File: src/rtl/clock_pkg.sv
// Shared definitions for the clock time-set controller: mode encodings,
// blink mask field indices, BCD field limits and bus widths.
package clock_pkg;

  typedef enum logic [1:0] {
    RUN   = 2'b00,
    SET_H = 2'b01,
    SET_M = 2'b10,
    SET_S = 2'b11
  } mode_e;

  localparam int unsigned HOUR_BIT = 2;
  localparam int unsigned MIN_BIT  = 1;
  localparam int unsigned SEC_BIT  = 0;

  localparam int unsigned SEC_MOD = 60;
  localparam int unsigned MIN_MOD = 60;

  localparam int unsigned BCD_W   = 8;
  localparam int unsigned MODE_W  = 2;
  localparam int unsigned FIELD_W = 3;

endpackage

File: src/rtl/clock_set_controller_if.sv
// Button/tick inputs and display-side outputs of the clock controller.
//   master : drives tick, mode_btn, inc_btn; observes time, mode, blink, rollover
//   slave  : the controller itself
interface clock_set_controller_if;
  import clock_pkg::*;

  logic               tick;
  logic               mode_btn;
  logic               inc_btn;
  logic [BCD_W-1:0]   hours;
  logic [BCD_W-1:0]   minutes;
  logic [BCD_W-1:0]   seconds;
  logic [MODE_W-1:0]  mode;
  logic [FIELD_W-1:0] blink_hide;
  logic               day_rollover;

  modport master (
    output tick, mode_btn, inc_btn,
    input  hours, minutes, seconds, mode, blink_hide, day_rollover
  );

  modport slave (
    input  tick, mode_btn, inc_btn,
    output hours, minutes, seconds, mode, blink_hide, day_rollover
  );

endinterface

File: src/rtl/bcd_mod_counter.sv
// Two-digit BCD counter modulo MOD (2..99).
//   clk, reset (async active-low), inc : advance by one
//   value  : registered BCD {tens, units}
//   wrap_c : combinational, high when inc will wrap the counter to 00
module bcd_mod_counter
  import clock_pkg::*;
#(
  parameter int unsigned MOD = 60
) (
  input  logic             clk,
  input  logic             reset,
  input  logic             inc,
  output logic [BCD_W-1:0] value,
  output logic             wrap_c
);

  localparam logic [3:0] LAST_T = 4'((MOD - 1) / 10);
  localparam logic [3:0] LAST_U = 4'((MOD - 1) % 10);

  logic [3:0] tens;
  logic [3:0] units;

  // BCD increment with terminal-count wrap
  always_ff @(posedge clk or negedge reset) begin
    if (!reset) begin
      tens  <= 4'd0;
      units <= 4'd0;
    end else if (inc) begin
      if (wrap_c) begin
        tens  <= 4'd0;
        units <= 4'd0;
      end else if (units == 4'd9) begin
        tens  <= tens + 4'd1;
        units <= 4'd0;
      end else begin
        units <= units + 4'd1;
      end
    end
  end

  assign value  = {tens, units};
  assign wrap_c = inc && (tens == LAST_T) && (units == LAST_U);

endmodule

File: src/rtl/clock_set_controller.sv
// Timekeeping and time-set controller. Counts hh:mm:ss from a 1 Hz tick in
// RUN, lets the user select and step one field in the SET modes, and drives
// blink masks and a day-rollover pulse for the display.
//   clk, reset (async active-low)
//   bus : clock_set_controller_if.slave (tick/buttons in, time/mode/blink out)
module clock_set_controller
  import clock_pkg::*;
#(
  parameter int unsigned HOUR_MOD = 24
) (
  input  logic                   clk,
  input  logic                   reset,
  clock_set_controller_if.slave  bus
);

  mode_e              state;
  mode_e              state_next;
  logic               phase;
  logic               phase_next;
  logic [FIELD_W-1:0] blink_hide_q;
  logic [FIELD_W-1:0] hide_next;
  logic               day_rollover_q;
  logic               inc_accept;

  logic               sec_inc, min_inc, hr_inc;
  logic               sec_wrap, min_wrap, hr_wrap;
  logic [BCD_W-1:0]   sec_v, min_v, hr_v;

  // State, blink phase and registered display flags
  always_ff @(posedge clk or negedge reset) begin
    if (!reset) begin
      state          <= RUN;
      phase          <= 1'b0;
      blink_hide_q   <= '0;
      day_rollover_q <= 1'b0;
    end else begin
      state          <= state_next;
      phase          <= phase_next;
      blink_hide_q   <= hide_next;
      day_rollover_q <= (state == RUN) && hr_wrap;
    end
  end

  // Next mode, blink phase and mask; mode_btn takes priority over inc_btn
  always_comb begin
    state_next = state;
    phase_next = phase;
    inc_accept = 1'b0;
    hide_next  = '0;

    if (bus.mode_btn) begin
      phase_next = 1'b0;
      case (state)
        RUN:     state_next = SET_H;
        SET_H:   state_next = SET_M;
        SET_M:   state_next = SET_S;
        default: state_next = RUN;
      endcase
    end else if (state != RUN) begin
      if (bus.inc_btn) begin
        inc_accept = 1'b1;
        phase_next = 1'b0;
      end else if (bus.tick) begin
        phase_next = ~phase;
      end
    end

    case (state_next)
      SET_H:   hide_next[HOUR_BIT] = phase_next;
      SET_M:   hide_next[MIN_BIT]  = phase_next;
      SET_S:   hide_next[SEC_BIT]  = phase_next;
      default: hide_next           = '0;
    endcase
  end

  // Carries only ripple in RUN; SET modes step the selected field alone
  assign sec_inc = ((state == RUN) && bus.tick) || ((state == SET_S) && inc_accept);
  assign min_inc = ((state == RUN) && sec_wrap) || ((state == SET_M) && inc_accept);
  assign hr_inc  = ((state == RUN) && min_wrap) || ((state == SET_H) && inc_accept);

  bcd_mod_counter #(.MOD(SEC_MOD)) u_sec (
    .clk(clk), .reset(reset), .inc(sec_inc), .value(sec_v), .wrap_c(sec_wrap)
  );

  bcd_mod_counter #(.MOD(MIN_MOD)) u_min (
    .clk(clk), .reset(reset), .inc(min_inc), .value(min_v), .wrap_c(min_wrap)
  );

  bcd_mod_counter #(.MOD(HOUR_MOD)) u_hr (
    .clk(clk), .reset(reset), .inc(hr_inc), .value(hr_v), .wrap_c(hr_wrap)
  );

  assign bus.seconds      = sec_v;
  assign bus.minutes      = min_v;
  assign bus.hours        = hr_v;
  assign bus.mode         = MODE_W'(state);
  assign bus.blink_hide   = blink_hide_q;
  assign bus.day_rollover = day_rollover_q;

endmodule

File: src/flat_wrapper.sv
// flat-port wrapper written by rule: the top's interface ports become plain ports
module clock_set_controller_flat import clock_pkg::*;
#(
  parameter int unsigned HOUR_MOD = 24
)
  (clk, reset, bus_tick, bus_mode_btn, bus_inc_btn, bus_hours, bus_minutes, bus_seconds, bus_mode, bus_blink_hide, bus_day_rollover);
  clock_set_controller_if bus_i ();
  input  logic clk;
  input  logic reset;
  input wire logic [$bits(bus_i.tick)-1:0] bus_tick;
  input wire logic [$bits(bus_i.mode_btn)-1:0] bus_mode_btn;
  input wire logic [$bits(bus_i.inc_btn)-1:0] bus_inc_btn;
  output wire logic [$bits(bus_i.hours)-1:0] bus_hours;
  output wire logic [$bits(bus_i.minutes)-1:0] bus_minutes;
  output wire logic [$bits(bus_i.seconds)-1:0] bus_seconds;
  output wire logic [$bits(bus_i.mode)-1:0] bus_mode;
  output wire logic [$bits(bus_i.blink_hide)-1:0] bus_blink_hide;
  output wire logic [$bits(bus_i.day_rollover)-1:0] bus_day_rollover;
  assign bus_i.tick = bus_tick;
  assign bus_i.mode_btn = bus_mode_btn;
  assign bus_i.inc_btn = bus_inc_btn;
  assign bus_hours = bus_i.hours;
  assign bus_minutes = bus_i.minutes;
  assign bus_seconds = bus_i.seconds;
  assign bus_mode = bus_i.mode;
  assign bus_blink_hide = bus_i.blink_hide;
  assign bus_day_rollover = bus_i.day_rollover;
  clock_set_controller #(.HOUR_MOD(HOUR_MOD)) u_core (.clk(clk), .reset(reset), .bus(bus_i));
endmodule
File: config.mk
export PLATFORM = asap7
export DESIGN_NAME = clock_set_controller_flat
export DESIGN_NICKNAME = d
export VERILOG_FILES = /design/src/rtl/clock_pkg.sv /design/src/rtl/clock_set_controller_if.sv /design/src/rtl/bcd_mod_counter.sv /design/src/rtl/clock_set_controller.sv /design/src/flat_wrapper.sv
export SDC_FILE = /design/constraint.sdc
export NUM_CORES = 1
export LEC_CHECK = 0
export BUFFER_PORTS_ARGS = -buffer_cell BUFx2_ASAP7_75t_R
export CAP_MARGIN = 40
export CORE_ASPECT_RATIO = 1.1
export CORE_MARGIN = 1
export CORE_UTILIZATION = 56
export CORNER = TC
export CTS_CLUSTER_DIAMETER = 20
export DETAILED_ROUTE_END_ITERATION = 6
export GPL_ROUTABILITY_DRIVEN = 1
export PLACE_DENSITY = 0.87
export SKIP_LAST_GASP = 1
export SLEW_MARGIN = 20
export SYNTH_ARGS = -nofsm -noshare
export SYNTH_HDL_FRONTEND = slang
export SYNTH_SLANG_ARGS = --single-unit
export TNS_END_PERCENT = 10
File: constraint.sdc
# times in ps, capacitances in fF
create_clock -name clk -period 400 [get_ports clk]
set_input_delay 0 -clock clk [delete_from_list [all_inputs] [get_ports clk]]
set_output_delay 0 -clock clk [all_outputs]
set_load 0.5 [all_outputs]
File: asap7_excerpts/config.mk
# Excerpt of asap7/config.mk
# The design's config.mk overrides what is set with ?=.
export DONT_USE_CELLS          = *x1p*_ASAP7* *xp*_ASAP7*
export DONT_USE_CELLS          += SDF* ICG*
export IO_PLACER_H             ?= M4
export IO_PLACER_V             ?= M5
export MIN_ROUTING_LAYER       ?= M2
export MIN_CLK_ROUTING_LAYER   ?= M4
export MAX_ROUTING_LAYER       ?= M7
File: asap7_excerpts/tech.lef
# Excerpt of asap7/lef/asap7_tech_1x_201209.lef
LAYER M2
  TYPE ROUTING ;
  DIRECTION HORIZONTAL ;
  WIDTH 0.018 ;
  PITCH 0.045 0.036 ;
END M2
LAYER M3
  TYPE ROUTING ;
  DIRECTION VERTICAL ;
  PITCH 0.036 ;
  WIDTH 0.018 ;
END M3
LAYER M4
  TYPE ROUTING ;
  DIRECTION HORIZONTAL ;
  PITCH 0.048 ;
  WIDTH 0.024 ;
END M4
LAYER M5
  TYPE ROUTING ;
  DIRECTION VERTICAL ;
  PITCH 0.048 ;
  WIDTH 0.024 ;
END M5
LAYER M6
  TYPE ROUTING ;
  DIRECTION HORIZONTAL ;
  PITCH 0.064 ;
  WIDTH 0.032 ;
END M6
LAYER M7
  TYPE ROUTING ;
  DIRECTION VERTICAL ;
  PITCH 0.064 ;
  WIDTH 0.032 ;
  TYPE ROUTING ;
  DIRECTION VERTICAL ;
END M7
# Excerpt of asap7/lef/asap7sc7p5t_28_R_1x_220121a.lef
SITE asap7sc7p5t
  CLASS CORE ;
  SIZE 0.054 BY 0.270 ;
END asap7sc7p5t
File: asap7_excerpts/setRC.tcl
# Excerpt of asap7/setRC.tcl
# Resistance in kohm and capacitance in fF, per um of wire. Final timing uses extracted values instead.
set_layer_rc -layer M2 -resistance 4.62311E-02 -capacitance 1.84542E-01
set_layer_rc -layer M3 -resistance 3.63251E-02 -capacitance 1.53955E-01
set_layer_rc -layer M4 -resistance 2.03083E-02 -capacitance 1.89434E-01
set_layer_rc -layer M5 -resistance 1.93005E-02 -capacitance 1.71593E-01
set_layer_rc -layer M6 -resistance 1.18619E-02 -capacitance 1.76146E-01
set_layer_rc -layer M7 -resistance 1.25311E-02 -capacitance 1.47030E-01
set_wire_rc -signal -resistance 3.23151E-02 -capacitance 1.73323E-01
set_wire_rc -clock -resistance 5.13971E-02 -capacitance 1.44549E-01
File: asap7_excerpts/cells.lib
/* Parts of the Liberty data used for synthesis and timing (excerpt, values as in the source). It
   holds, for a selection of cell families, the type with the most instances after synthesis of the
   first run. It also covers part of the worst setup path after synthesis of the first run. Some of
   that path's arcs have their delay table, in full. All files have the units and conditions of the
   first. Everything else is left out. */
/* asap7/lib/NLDM/asap7sc7p5t_AO_RVT_TT_nldm_211120.lib.gz */
library (asap7sc7p5t_AO_RVT_TT_nldm_211120) {
  delay_model : table_lookup;
  capacitive_load_unit (1,ff);
  leakage_power_unit : "1pW";
  time_unit : "1ps";
  voltage_unit : "1V";
  nom_temperature : 25;
  nom_voltage : 0.7;
  operating_conditions (PVT_0P7V_25C) {
    process : 1;
    temperature : 25;
    voltage : 0.7;
  }
  cell (AO21x1_ASAP7_75t_R) {
    area : 0.08748;
    leakage_power () {
      value : 121.333;
    }
    pin (Y) {
      direction : output;
      function : "(A1 * A2) + (B)";
      max_capacitance : 46.08;
    }
    pin (A1) {
      direction : input;
      capacitance : 0.556025;
    }
    pin (A2) {
      direction : input;
      capacitance : 0.57002;
    }
    pin (B) {
      direction : input;
      capacitance : 0.570737;
    }
  }
}
/* asap7/lib/NLDM/asap7sc7p5t_INVBUF_RVT_TT_nldm_220122.lib.gz */
library (asap7sc7p5t_INVBUF_RVT_TT_nldm_211120) {
  lu_table_template (delay_template_7x7_x1) {
    variable_1 : input_net_transition;
    variable_2 : total_output_net_capacitance;
  }
  cell (INVx1_ASAP7_75t_R) {
    area : 0.04374;
    leakage_power () {
      value : 51.1588;
    }
    pin (Y) {
      direction : output;
      function : "!A";
      max_capacitance : 46.08;
    }
    pin (A) {
      direction : input;
      capacitance : 0.619928;
    }
  }
  cell (INVx4_ASAP7_75t_R) {
    area : 0.08748;
    pin (Y) {
      direction : output;
      function : "!A";
      max_capacitance : 184.32;
      timing () {
        related_pin : "A";
        timing_sense : negative_unate;
        timing_type : combinational;
        cell_fall (delay_template_7x7_x1) {
          index_1 ("5, 10, 20, 40, 80, 160, 320");
          index_2 ("2.88, 5.76, 11.52, 23.04, 46.08, 92.16, 184.32");
          values ( \
            "5.77387, 8.1719, 12.8876, 22.3056, 41.0858, 78.6737, 153.832", \
            "7.3937, 9.92727, 14.6436, 24.0479, 42.7903, 80.4096, 155.504", \
            "9.68742, 13.0611, 18.2537, 27.7135, 46.4989, 84.037, 159.265", \
            "12.6876, 17.405, 24.3913, 34.9901, 53.5655, 91.2315, 166.59", \
            "16.5167, 23.0462, 32.7445, 46.9008, 68.0923, 105.41, 180.271", \
            "21.3209, 30.2569, 43.6063, 62.9161, 92.1205, 134.655, 209.699", \
            "26.8802, 39.1896, 57.7266, 84.6504, 124.323, 182.389, 268.219" \
          );
        }
      }
    }
    pin (A) {
      direction : input;
      capacitance : 2.33645;
    }
  }
}
/* asap7/lib/NLDM/asap7sc7p5t_OA_RVT_TT_nldm_211120.lib.gz */
library (asap7sc7p5t_OA_RVT_TT_nldm_211120) {
  lu_table_template (delay_template_7x7_x1) {
    variable_1 : input_net_transition;
    variable_2 : total_output_net_capacitance;
  }
  cell (OA211x2_ASAP7_75t_R) {
    area : 0.11664;
    pin (Y) {
      direction : output;
      function : "(A1 * B * C) + (A2 * B * C)";
      max_capacitance : 92.16;
      timing () {
        related_pin : "A2";
        timing_sense : positive_unate;
        timing_type : combinational;
        cell_rise (delay_template_7x7_x1) {
          index_1 ("5, 10, 20, 40, 80, 160, 320");
          index_2 ("1.44, 2.88, 5.76, 11.52, 23.04, 46.08, 92.16");
          values ( \
            "25.6202, 29.7488, 36.6536, 48.8495, 71.9812, 117.597, 208.579", \
            "26.9436, 31.0814, 37.9788, 50.1807, 73.312, 118.939, 209.918", \
            "29.9906, 34.1595, 41.0495, 53.2659, 76.3967, 122.02, 213", \
            "35.6082, 39.7212, 46.6285, 58.8418, 81.9002, 127.527, 218.516", \
            "43.3734, 47.622, 54.6366, 67.0652, 90.2958, 135.911, 226.918", \
            "53.8112, 58.2052, 65.3006, 77.6609, 101.165, 146.851, 237.911", \
            "66.3498, 71.3217, 78.7288, 91.3359, 114.407, 160.049, 251.19" \
          );
        }
      }
    }
    pin (A1) {
      direction : input;
      capacitance : 0.488092;
    }
    pin (A2) {
      direction : input;
      capacitance : 0.516908;
    }
    pin (B) {
      direction : input;
      capacitance : 0.393812;
    }
    pin (C) {
      direction : input;
      capacitance : 0.404454;
    }
  }
}
/* asap7/lib/NLDM/asap7sc7p5t_SEQ_RVT_TT_nldm_220123.lib */
library (asap7sc7p5t_SEQ_RVT_TT_nldm_220123) {
  cell (DFFASRHQNx1_ASAP7_75t_R) {
    area : 0.37908;
    leakage_power () {
      value : 288.555;
    }
    pin (QN) {
      direction : output;
      function : "IQN";
      max_capacitance : 46.08;
    }
    pin (CLK) {
      direction : input;
      capacitance : 0.462899;
    }
    pin (D) {
      direction : input;
      capacitance : 0.561679;
    }
    pin (RESETN) {
      direction : input;
      capacitance : 0.73979;
    }
    pin (SETN) {
      direction : input;
      capacitance : 1.07945;
    }
    ff (IQN,IQNN) {
      clear : "!SETN";
      clocked_on : "CLK";
      next_state : "!D";
      preset : "!RESETN";
    }
  }
}
/* asap7/lib/NLDM/asap7sc7p5t_SIMPLE_RVT_TT_nldm_211120.lib.gz */
library (asap7sc7p5t_SIMPLE_RVT_TT_nldm_211120) {
  lu_table_template (delay_template_7x7_x1) {
    variable_1 : input_net_transition;
    variable_2 : total_output_net_capacitance;
  }
  cell (OR4x1_ASAP7_75t_R) {
    area : 0.10206;
    pin (Y) {
      direction : output;
      function : "(A) + (B) + (C) + (D)";
      max_capacitance : 46.08;
      timing () {
        related_pin : "C";
        timing_sense : positive_unate;
        timing_type : combinational;
        cell_fall (delay_template_7x7_x1) {
          index_1 ("5, 10, 20, 40, 80, 160, 320");
          index_2 ("0.72, 1.44, 2.88, 5.76, 11.52, 23.04, 46.08");
          values ( \
            "35.9731, 40.037, 46.6531, 57.6871, 77.3839, 115.103, 189.812", \
            "37.0221, 41.0928, 47.6996, 58.7343, 78.4318, 116.153, 190.878", \
            "39.0437, 43.1296, 49.7185, 60.7637, 80.4681, 118.192, 192.902", \
            "42.902, 46.9748, 53.553, 64.5761, 84.3151, 121.999, 196.723", \
            "48.9047, 53.1594, 59.9944, 71.2785, 91.1183, 128.847, 203.599", \
            "57.799, 62.252, 69.3914, 80.9664, 101.113, 139.253, 214.079", \
            "72.4638, 77.395, 85.0351, 97.0847, 117.632, 155.857, 231.049" \
          );
        }
      }
    }
    pin (A) {
      direction : input;
      capacitance : 0.596175;
    }
    pin (B) {
      direction : input;
      capacitance : 0.551855;
    }
    pin (C) {
      direction : input;
      capacitance : 0.547777;
    }
    pin (D) {
      direction : input;
      capacitance : 0.567232;
    }
  }
}
Cells and area after synthesis of the first run, for the excerpt's cell types
{"lib_cell": "INVx1", "n": 34, "total_area_um2": 1.487}
{"lib_cell": "DFFASRHQNx1", "n": 31, "total_area_um2": 11.751}
{"lib_cell": "AO21x1", "n": 15, "total_area_um2": 1.312}
{"lib_cell": "OA211x2", "n": 3, "total_area_um2": 0.350}
{"lib_cell": "OR4x1", "n": 3, "total_area_um2": 0.306}
{"lib_cell": "INVx4", "n": 1, "total_area_um2": 0.087}
{"lib_cell": "other types (28)", "n": 87, "total_area_um2": 10.366}
{"lib_cell": "all cells", "n": 174, "total_area_um2": 25.661}

Cell delays on the worst setup path before layout of the first run
OpenSTA, ideal clock, no wires.
{"block": "synth_path_start", "path_kind": "register to register", "launch_clk_at_ps": 0.0}
{"lib_cell": "DFFASRHQNx1", "arc": "CLK to QN", "edges": "rise to rise", "input_slew_ps": 0.0, "fanout": 6, "output_load_fF": 5.97, "arc_delay_ps": 78.3}
{"lib_cell": "INVx4", "arc": "A to Y", "edges": "rise to fall", "input_slew_ps": 65.0, "fanout": 3, "output_load_fF": 2.04, "arc_delay_ps": 13.4}
{"lib_cell": "OR4x1", "arc": "C to Y", "edges": "fall to fall", "input_slew_ps": 15.8, "fanout": 3, "output_load_fF": 1.65, "arc_delay_ps": 43.2}
{"lib_cell": "OR5x1", "arc": "E to Y", "edges": "fall to fall", "input_slew_ps": 20.8, "fanout": 3, "output_load_fF": 2.59, "arc_delay_ps": 58.9}
{"lib_cell": "AOI211x1", "arc": "B to Y", "edges": "fall to rise", "input_slew_ps": 29.5, "fanout": 7, "output_load_fF": 3.85, "arc_delay_ps": 37.5}
{"lib_cell": "OA211x2", "arc": "A2 to Y", "edges": "rise to rise", "input_slew_ps": 62.8, "fanout": 1, "output_load_fF": 1.51, "arc_delay_ps": 40.2}
{"lib_cell": "XNOR2x1", "arc": "B to Y", "edges": "rise to rise", "input_slew_ps": 15.7, "fanout": 1, "output_load_fF": 0.56, "arc_delay_ps": 21.4}
{"block": "synth_capture", "t_arrival_ps": 292.8, "required_ps": 372.2, "path_slack_ps": 79.4}

==> summary.md, run 1 <==
| Metric | Value |
|---|---|
| Max-slew headroom | 58.6% |
| Largest net degree at the start of global routing | 32 |
| Worst R2R Start | u_core.u_min.units[2]$_DFFE_PN0P_ |
| # port buffers | 34 |
| Critical Path RT | 431 ps |
| Slew Viols, Final | 0 |
| Status | finished, final reports clean |
| Via density | 6.11 |
| M2 Usage GRT | 14.8% |
| CTS tree | built |
| Setup bufs post-CTS | 0 |
| DIE WIDTH | 8.45 um |
| Synthesized area | 25.7 um^2 |
| Max-cap violations | 0 |
| Gr usage total | 7.31% |
| Clock Skews | 4.22 ps |
| Hold wc startpoint | bus_tick |
| Initial core utilization | 59.2% |
| WHS | 4.61 ps |
| Post-synthesis sequential area ratio | 45.8% |
| Place WS | 65.0 ps |
| Clock Latency Late Sink | 50 ps |
| Post-Synthesis Cells | 174 |
| Slowest CP cell | DFFASRHQNx1 |
| RSZ-0062 raised after global routing | no |
| Fin area | 31.9 um^2 |
| Min-delay worst type | input pin to register |
| Placed insts | 287 |
| Tot Pwr | 384 uW |
| Critical Path Source Type | register |
| Leak pwr | 22.7 nW |
| Fin util | 73.5% |
| Total CTS buffers | 5 |
| Clock transition at path regs | 28 ps |
| Die H | 9.10 um |
| ANT nets after route | 0 |
| Critical Path AT | 367 ps |
| IO Pins | 35 |
| Vias in the first global route | 1697 |
| Synth top area cells | DFFASRHQNx1 (46%), XNOR2x2 (6.9%), INVx1 (5.8%), AO21x1 (5.1%), NAND2x1 (3.1%) |
| Post-CTS Resized | 0 |
| Worst Setup End Kind | register |
| Setup TNS | 0 ps |
| Cell Area, Placed | 30.6 um^2 |
| Routed wl M3 | 207 um |
| Antenna cells | 0 |
| Synth Register Bits | 31 |
| Area Growth Syn to Fin | 24.2% |
| Tcrit/Tclk final | 84.1% |
| Kind of critical path | register to register |
| Clock Tree Root | BUFx2 |
| Total grt overflow | 0 |
| Final #Nets | 255 |
| CP startpoint | u_core.u_min.units[2]$_DFFE_PN0P_ |
| First-pass GRT wire length | 700 um |
| Crit Path Max Fanout | 7 |
| Top FF cell, synth | DFFASRHQNx1 |
| Worst Path Buf+Inv | 1 |
| Share of layout cells above drive strength 1 | 35.9% |
| Routed wire length | 424 um |
| CP cell instances | INVx4, OR4x1, OR5x1, AOI211x1, OA211x2, XNOR2x1 |
| Synth cell types | 34 |
| Num rows | 25 |
| Total number of vias | 1840 |
| Placer congestion estimate | 0.518 |
| CTS max path bufs | 2 |
| Full die area | 76.9 um^2 |
| Final setup viols | 0 |
| Critical path's largest stage delay | 90 ps |
| # clock sinks | 31 |
| Setup WS post-layout | 63.7 ps |
| Max IR drop VDD | 2.47 mV |
| Detailed Place HPWL | 329 um |
| M4 WL | 46 um |
| DRC | 0 |
| Fillers | 228 |
| Post-Layout Cell Count | 301 |
| Top delay family on crit path | simple AND/OR/NAND/NOR gates |
| Wl on M2 | 151 um |
| Largest area contributor in the netlist | DFFASRHQNx1 |
| First-pass DRT Iterations | 2 |
| M3 Use GR | 14.9% |
| Period minus WS final | 336 ps |
| Post-synth ARST share | 100% |
| Syn. warnings | 1 |
| H-Tree Depth | 2 |
| M4 Usage GRT | 3.43% |
| Hold Vio Cnt, Final | 0 |
| Avg WL per Cell | 1.41 um |
| F_max | 2.97 GHz |
| Starting DRT DRC Count | 25 |
| Power Dens Cells | 12100 nW/um^2 |
| Syn Area/Cell | 0.147 um^2 |
| Slew @ Worst Pin | 132 ps |
| Layer with the highest usage | M3 |
| Core area | 43.4 um^2 |
| Yosys top cell area share | 45.8% |
-- synth_stat cells, types with 5 or more instances --
| master | number |
|---|---|
| AO21x1 | 15 |
| DFFASRHQNx1 | 31 |
| OA21x2 | 7 |
| AND3x1 | 6 |
| INVx1 | 34 |
| AND2x2 | 7 |
| AND4x1 | 5 |
| OR3x1 | 7 |
| XNOR2x2 | 11 |
| NAND2x1 | 9 |
-- worst register-to-register path: cells and delay by family, from the launching register on --
family	cells	stage delay (ps)
and+or+nand+nor	2	106
DFF	1	90
AOI/OAI and AO/OA	2	84
buffers and inverters	1	15
xor gates and xnor gates	1	22
-- power by group --
part | total [mW] | internal, mW | switching [mW] | leakage (nW)
Sequential | 0.154 | 0.120 | 0.0345 | 5.45
Clock | 0.0608 | 0.0317 | 0.0291 | 0.887
Combinational | 0.169 | 0.0867 | 0.0823 | 16.4
Total | 0.384 | 0.238 | 0.146 | 22.7
-- registers in the layout, indices dropped and copies added, names as in the netlist --
signal                   flops
u_core.u_hr.tens             4
u_core.u_hr.units            4
u_core.u_min.tens            4
u_core.u_min.units           4
u_core.u_sec.tens            4
u_core.u_sec.units           4
u_core.bus.blink_hide        3
u_core.bus.mode              2
u_core.bus.day_rollover      1
u_core.phase                 1
-- cells in the final DEF, fill, tap and decap left out, types with 2 or more instances in the layout --
cell / n
AND2x2: 7
AND3x1: 6
AND4x1: 5
AND4x2: 3
AND5x1: 2
AO21x1: 15
AOI211x1: 3
AOI21x1: 2
BUFx2: 46
BUFx3: 2
BUFx8: 2
DFFASRHQNx1: 31
INVx1: 34
NAND2x1: 9
NOR2x1: 2
OA211x2: 3
OA21x2: 7
OAI21x1: 2
OAI22x1: 3
OR3x1: 7
OR4x1: 3
OR5x1: 2
TIEHIx1: 31
XNOR2x1: 2
XNOR2x2: 11
-- final cells by class --
class	count	area, um^2	area share, %
multi-input combinational	103	11.8	37.0
inverter	36	1.65	5.17
tie	31	1.36	4.25
sequential	31	11.8	36.9
timing repair buffer	42	3.09	9.70
clock buffer	8	0.787	2.47
tap	50	1.46	4.57
-- repair_timing --
action | CTS | global route
hold buffers | 6 | 0
endpoints found under the hold margin | 37 | 0
endpoints found under the setup margin | 0 | 0
-- cell families after synthesis --
logic type             share of synthesized area, %
AO/OA/AOI/OAI                                  18.1
AND/OR/NAND/NOR                                19.6
flip-flops                                     45.8
buffers and inverters                          8.13
other                                         0.170
XOR/XNOR                                       8.24
-- final timing paths --
kind                                                      to  slack, ps  cells after the start
setup / recovery             u_core.u_hr.tens[3]$_DFFE_PN0P_         64                      6
hold / removal                        u_core.phase$_DFF_PN0_          5                      5
setup reg to reg             u_core.u_hr.tens[3]$_DFFE_PN0P_         64                      6
hold reg to reg            u_core.u_sec.units[3]$_DFFE_PN0P_         56                      1
max in group asynchronous    u_core.u_hr.tens[2]$_DFFE_PN0P_        353                      4
min in group asynchronous  u_core.u_sec.units[0]$_DFFE_PN0P_         15                      4
-- metal layers --
metal / share of wire, % / vias up
M2: 36 / 1004
M6: 0 / 0
M7: 0 / -
M1: - / 703
M4: 11 / 23
M5: 4.2 / 0
M3: 49 / 110
Note: power is estimated with default switching activity, not from simulation.
==> run 2: changes to the inputs <==
clock period = 310 ps   (was 400 ps; I/O delays follow)
==> run 2 against run 1 <==
  * Wire length rose by 7.5%
  * Die area unchanged
  * Clock power is 32% higher
  * Non-clock buffer count up 15
  * Combinational power rose by 50%
  * Sequential share of layout area down 1.5 points
  * Sequential power up 23%
  * Worst setup slack worse by 62 ps
  * Critical path type unchanged
  * Utilization increased by 3.1 points
  * Via count grew 2.2%
==> summary.md, run 2 (synthesis results as in run 1) <==
| Metric | Value |
|---|---|
| Status | finished, final reports clean |
| # port buffers | 34 |
| Starting DRT DRC Count | 38 |
| Kind of critical path | register to register |
| First-pass GRT wire length | 779 um |
| Tcrit/Tclk final | 99.3% |
| Final setup viols | 0 |
| Placer congestion estimate | 0.518 |
| First-pass DRT Iterations | 2 |
| Detailed Place HPWL | 347 um |
| Gr usage total | 8.21% |
| Vias in the first global route | 1821 |
| Commonest non-fill, non-tap cell in the layout | BUFx2 |
| Leak pwr | 25.1 nW |
| Cell Area, Placed | 31.9 um^2 |
| Initial core utilization | 59.2% |
| CTS max path bufs | 2 |
| Reg2reg path depth | 7 |
| Power Dens Cells | 15800 nW/um^2 |
| Critical Path RT | 348 ps |
| Clock Tree Root | BUFx2 |
| Via density | 5.95 |
| Area Growth Syn to Fin | 29.4% |
| Critical Path Source Type | register |
| Max IR drop VDD | 3.03 mV |
| Routed wl M3 | 237 um |
| Hold wc startpoint | bus_tick |
| Total CTS buffers | 5 |
| Avg WL per Cell | 1.44 um |
| Antenna cells | 0 |
| RSZ-0062 raised after global routing | yes |
| Hold Vio Cnt, Final | 0 |
| Max-cap violations | 0 |
| F_max | 3.25 GHz |
| Worst Hold End | u_core.phase$_DFF_PN0_ |
| Worst Setup End Kind | register |
| Commonest non-fill, non-tap cells in the layout | BUFx2 (46), INVx1 (33), DFFASRHQNx1 (31), TIEHIx1 (31), BUFx3 (17) |
| R2r endpoint | u_core.u_sec.tens[3]$_DFFE_PN0P_ |
| Min-delay worst type | input pin to register |
| Clock Latency Late Sink | 50 ps |
| Largest net degree at the start of global routing | 32 |
| Fin area | 33.2 um^2 |
| Wl on M2 | 158 um |
| Total grt overflow | 0 |
| Hold path depth | 5 |
| Crit Path Max Fanout | 6 |
| IO Pins | 35 |
| DRC | 0 |
| M4 WL | 42 um |
| # clock sinks | 31 |
| Critical Path AT | 345 ps |
| Final #Nets | 270 |
| Clock Skews | 4.04 ps |
| Core area | 43.4 um^2 |
| H-Tree Depth | 2 |
| Worst R2R Start | u_core.bus.mode[0]$_DFF_PN0_ |
| Die H | 9.10 um |
| Clock transition at path regs | 29 ps |
| Full die area | 76.9 um^2 |
| Period minus WS final | 308 ps |
| Num rows | 25 |
| Tot Pwr | 524 uW |
| Slew Viols, Final | 0 |
| Share of layout cells above drive strength 1 | 39.8% |
| Reg2reg setup slack | 2 ps |
| DR top layer | M5 |
| Max-slew headroom | 57.9% |
| Routed wire length | 456 um |
| DIE WIDTH | 8.45 um |
| Slew @ Worst Pin | 135 ps |
| CTS tree | built |
| ANT nets after route | 0 |
| Total number of vias | 1880 |
-- run 2: cell types whose count changed in the layout (fill, tap and decap cells not counted), sizes merged --
| cell | delta |
|---|---|
| BUF | +15 |
-- run 2: report_power, final --
part           total [mW]  internal (mW)  switching (mW)
registers           0.190          0.154          0.0355
clock network      0.0800         0.0409          0.0390
logic               0.254          0.132           0.122
total               0.524          0.328           0.196
-- run 2: critical path, cell delays in order (launching register included) --
cell         delay, ps
DFFASRHQNx1         79
AND2x4              29
AO32x1              37
BUFx3               29
NAND2x1             14
OR4x1               44
OR3x1               33
XNOR2x2             29
-- run 2: how the worst max path moves through the flow --
| stage | depth (start not counted) | slack (ps) | from | end |
|---|---|---|---|---|
| final | 7 | 2 | u_core.bus.mode[0]$_DFF_PN0_ | u_core.u_sec.tens[3]$_DFFE_PN0P_ |
| after global routing | 6 | -4 | u_core.bus.mode[1]$_DFF_PN0_ | u_core.u_hr.tens[3]$_DFFE_PN0P_ |
| after CTS | 7 | 3 | u_core.bus.mode[1]$_DFF_PN0_ | u_core.u_sec.tens[3]$_DFFE_PN0P_ |
| after detailed placement | 6 | 4 | u_core.bus.mode[1]$_DFF_PN0_ | u_core.u_hr.units[2]$_DFFE_PN0P_ |
| after global placement | 6 | 5 | u_core.bus.mode[1]$_DFF_PN0_ | u_core.u_hr.units[2]$_DFFE_PN0P_ |
| after floorplan | 6 | -2 | u_core.u_min.units[2]$_DFFE_PN0P_ | u_core.u_hr.tens[3]$_DFFE_PN0P_ |
-- run 2: per-layer routing --
layer / GRT usage [%] / vias up
M7: 0 / -
M6: 0 / 0
M5: 3.22 / 0
M4: 2.88 / 25
M3: 17.0 / 116
M2: 17.1 / 1006
M1: - / 733
-- run 2: metrics by stage --
step / hold WS [ps] / std cells / utilization, % / TNS, ps / setup slack [ps]
6_report: 4.30 / 316 / 76.5 / 0 / 2.14
5_1_grt: 4.86 / 316 / 76.5 / -15.0 / -4.19
4_1_cts: 3.21 / 315 / 76.3 / 0 / 2.97
3_5_place_dp: 27.7 / 301 / 73.5 / 0 / 4.01
3_3_place_gp: 26.9 / 301 / 73.5 / 0 / 5.22
2_1_floorplan: -21.2 / 204 / - / -1.67 / -1.67
-- run 2: final cells by class --
class | instances | area (um^2)
fillers | 216 | 10.2
multi-input cells | 103 | 11.8
well taps | 50 | 1.46
clock buffers | 8 | 0.787
inverters | 36 | 1.66
tie cells | 31 | 1.36
repair buffers | 57 | 4.40
flip-flops and latches | 31 | 11.8
-- run 2: what timing repair did --
item | 4_1_cts | 5_1_grt
endpoints found under the hold margin | 37 | 0
resized for setup | 0 | 1
setup buffers | 0 | 1
hold buffers | 6 | 0
endpoints found under the setup margin | 0 | 6
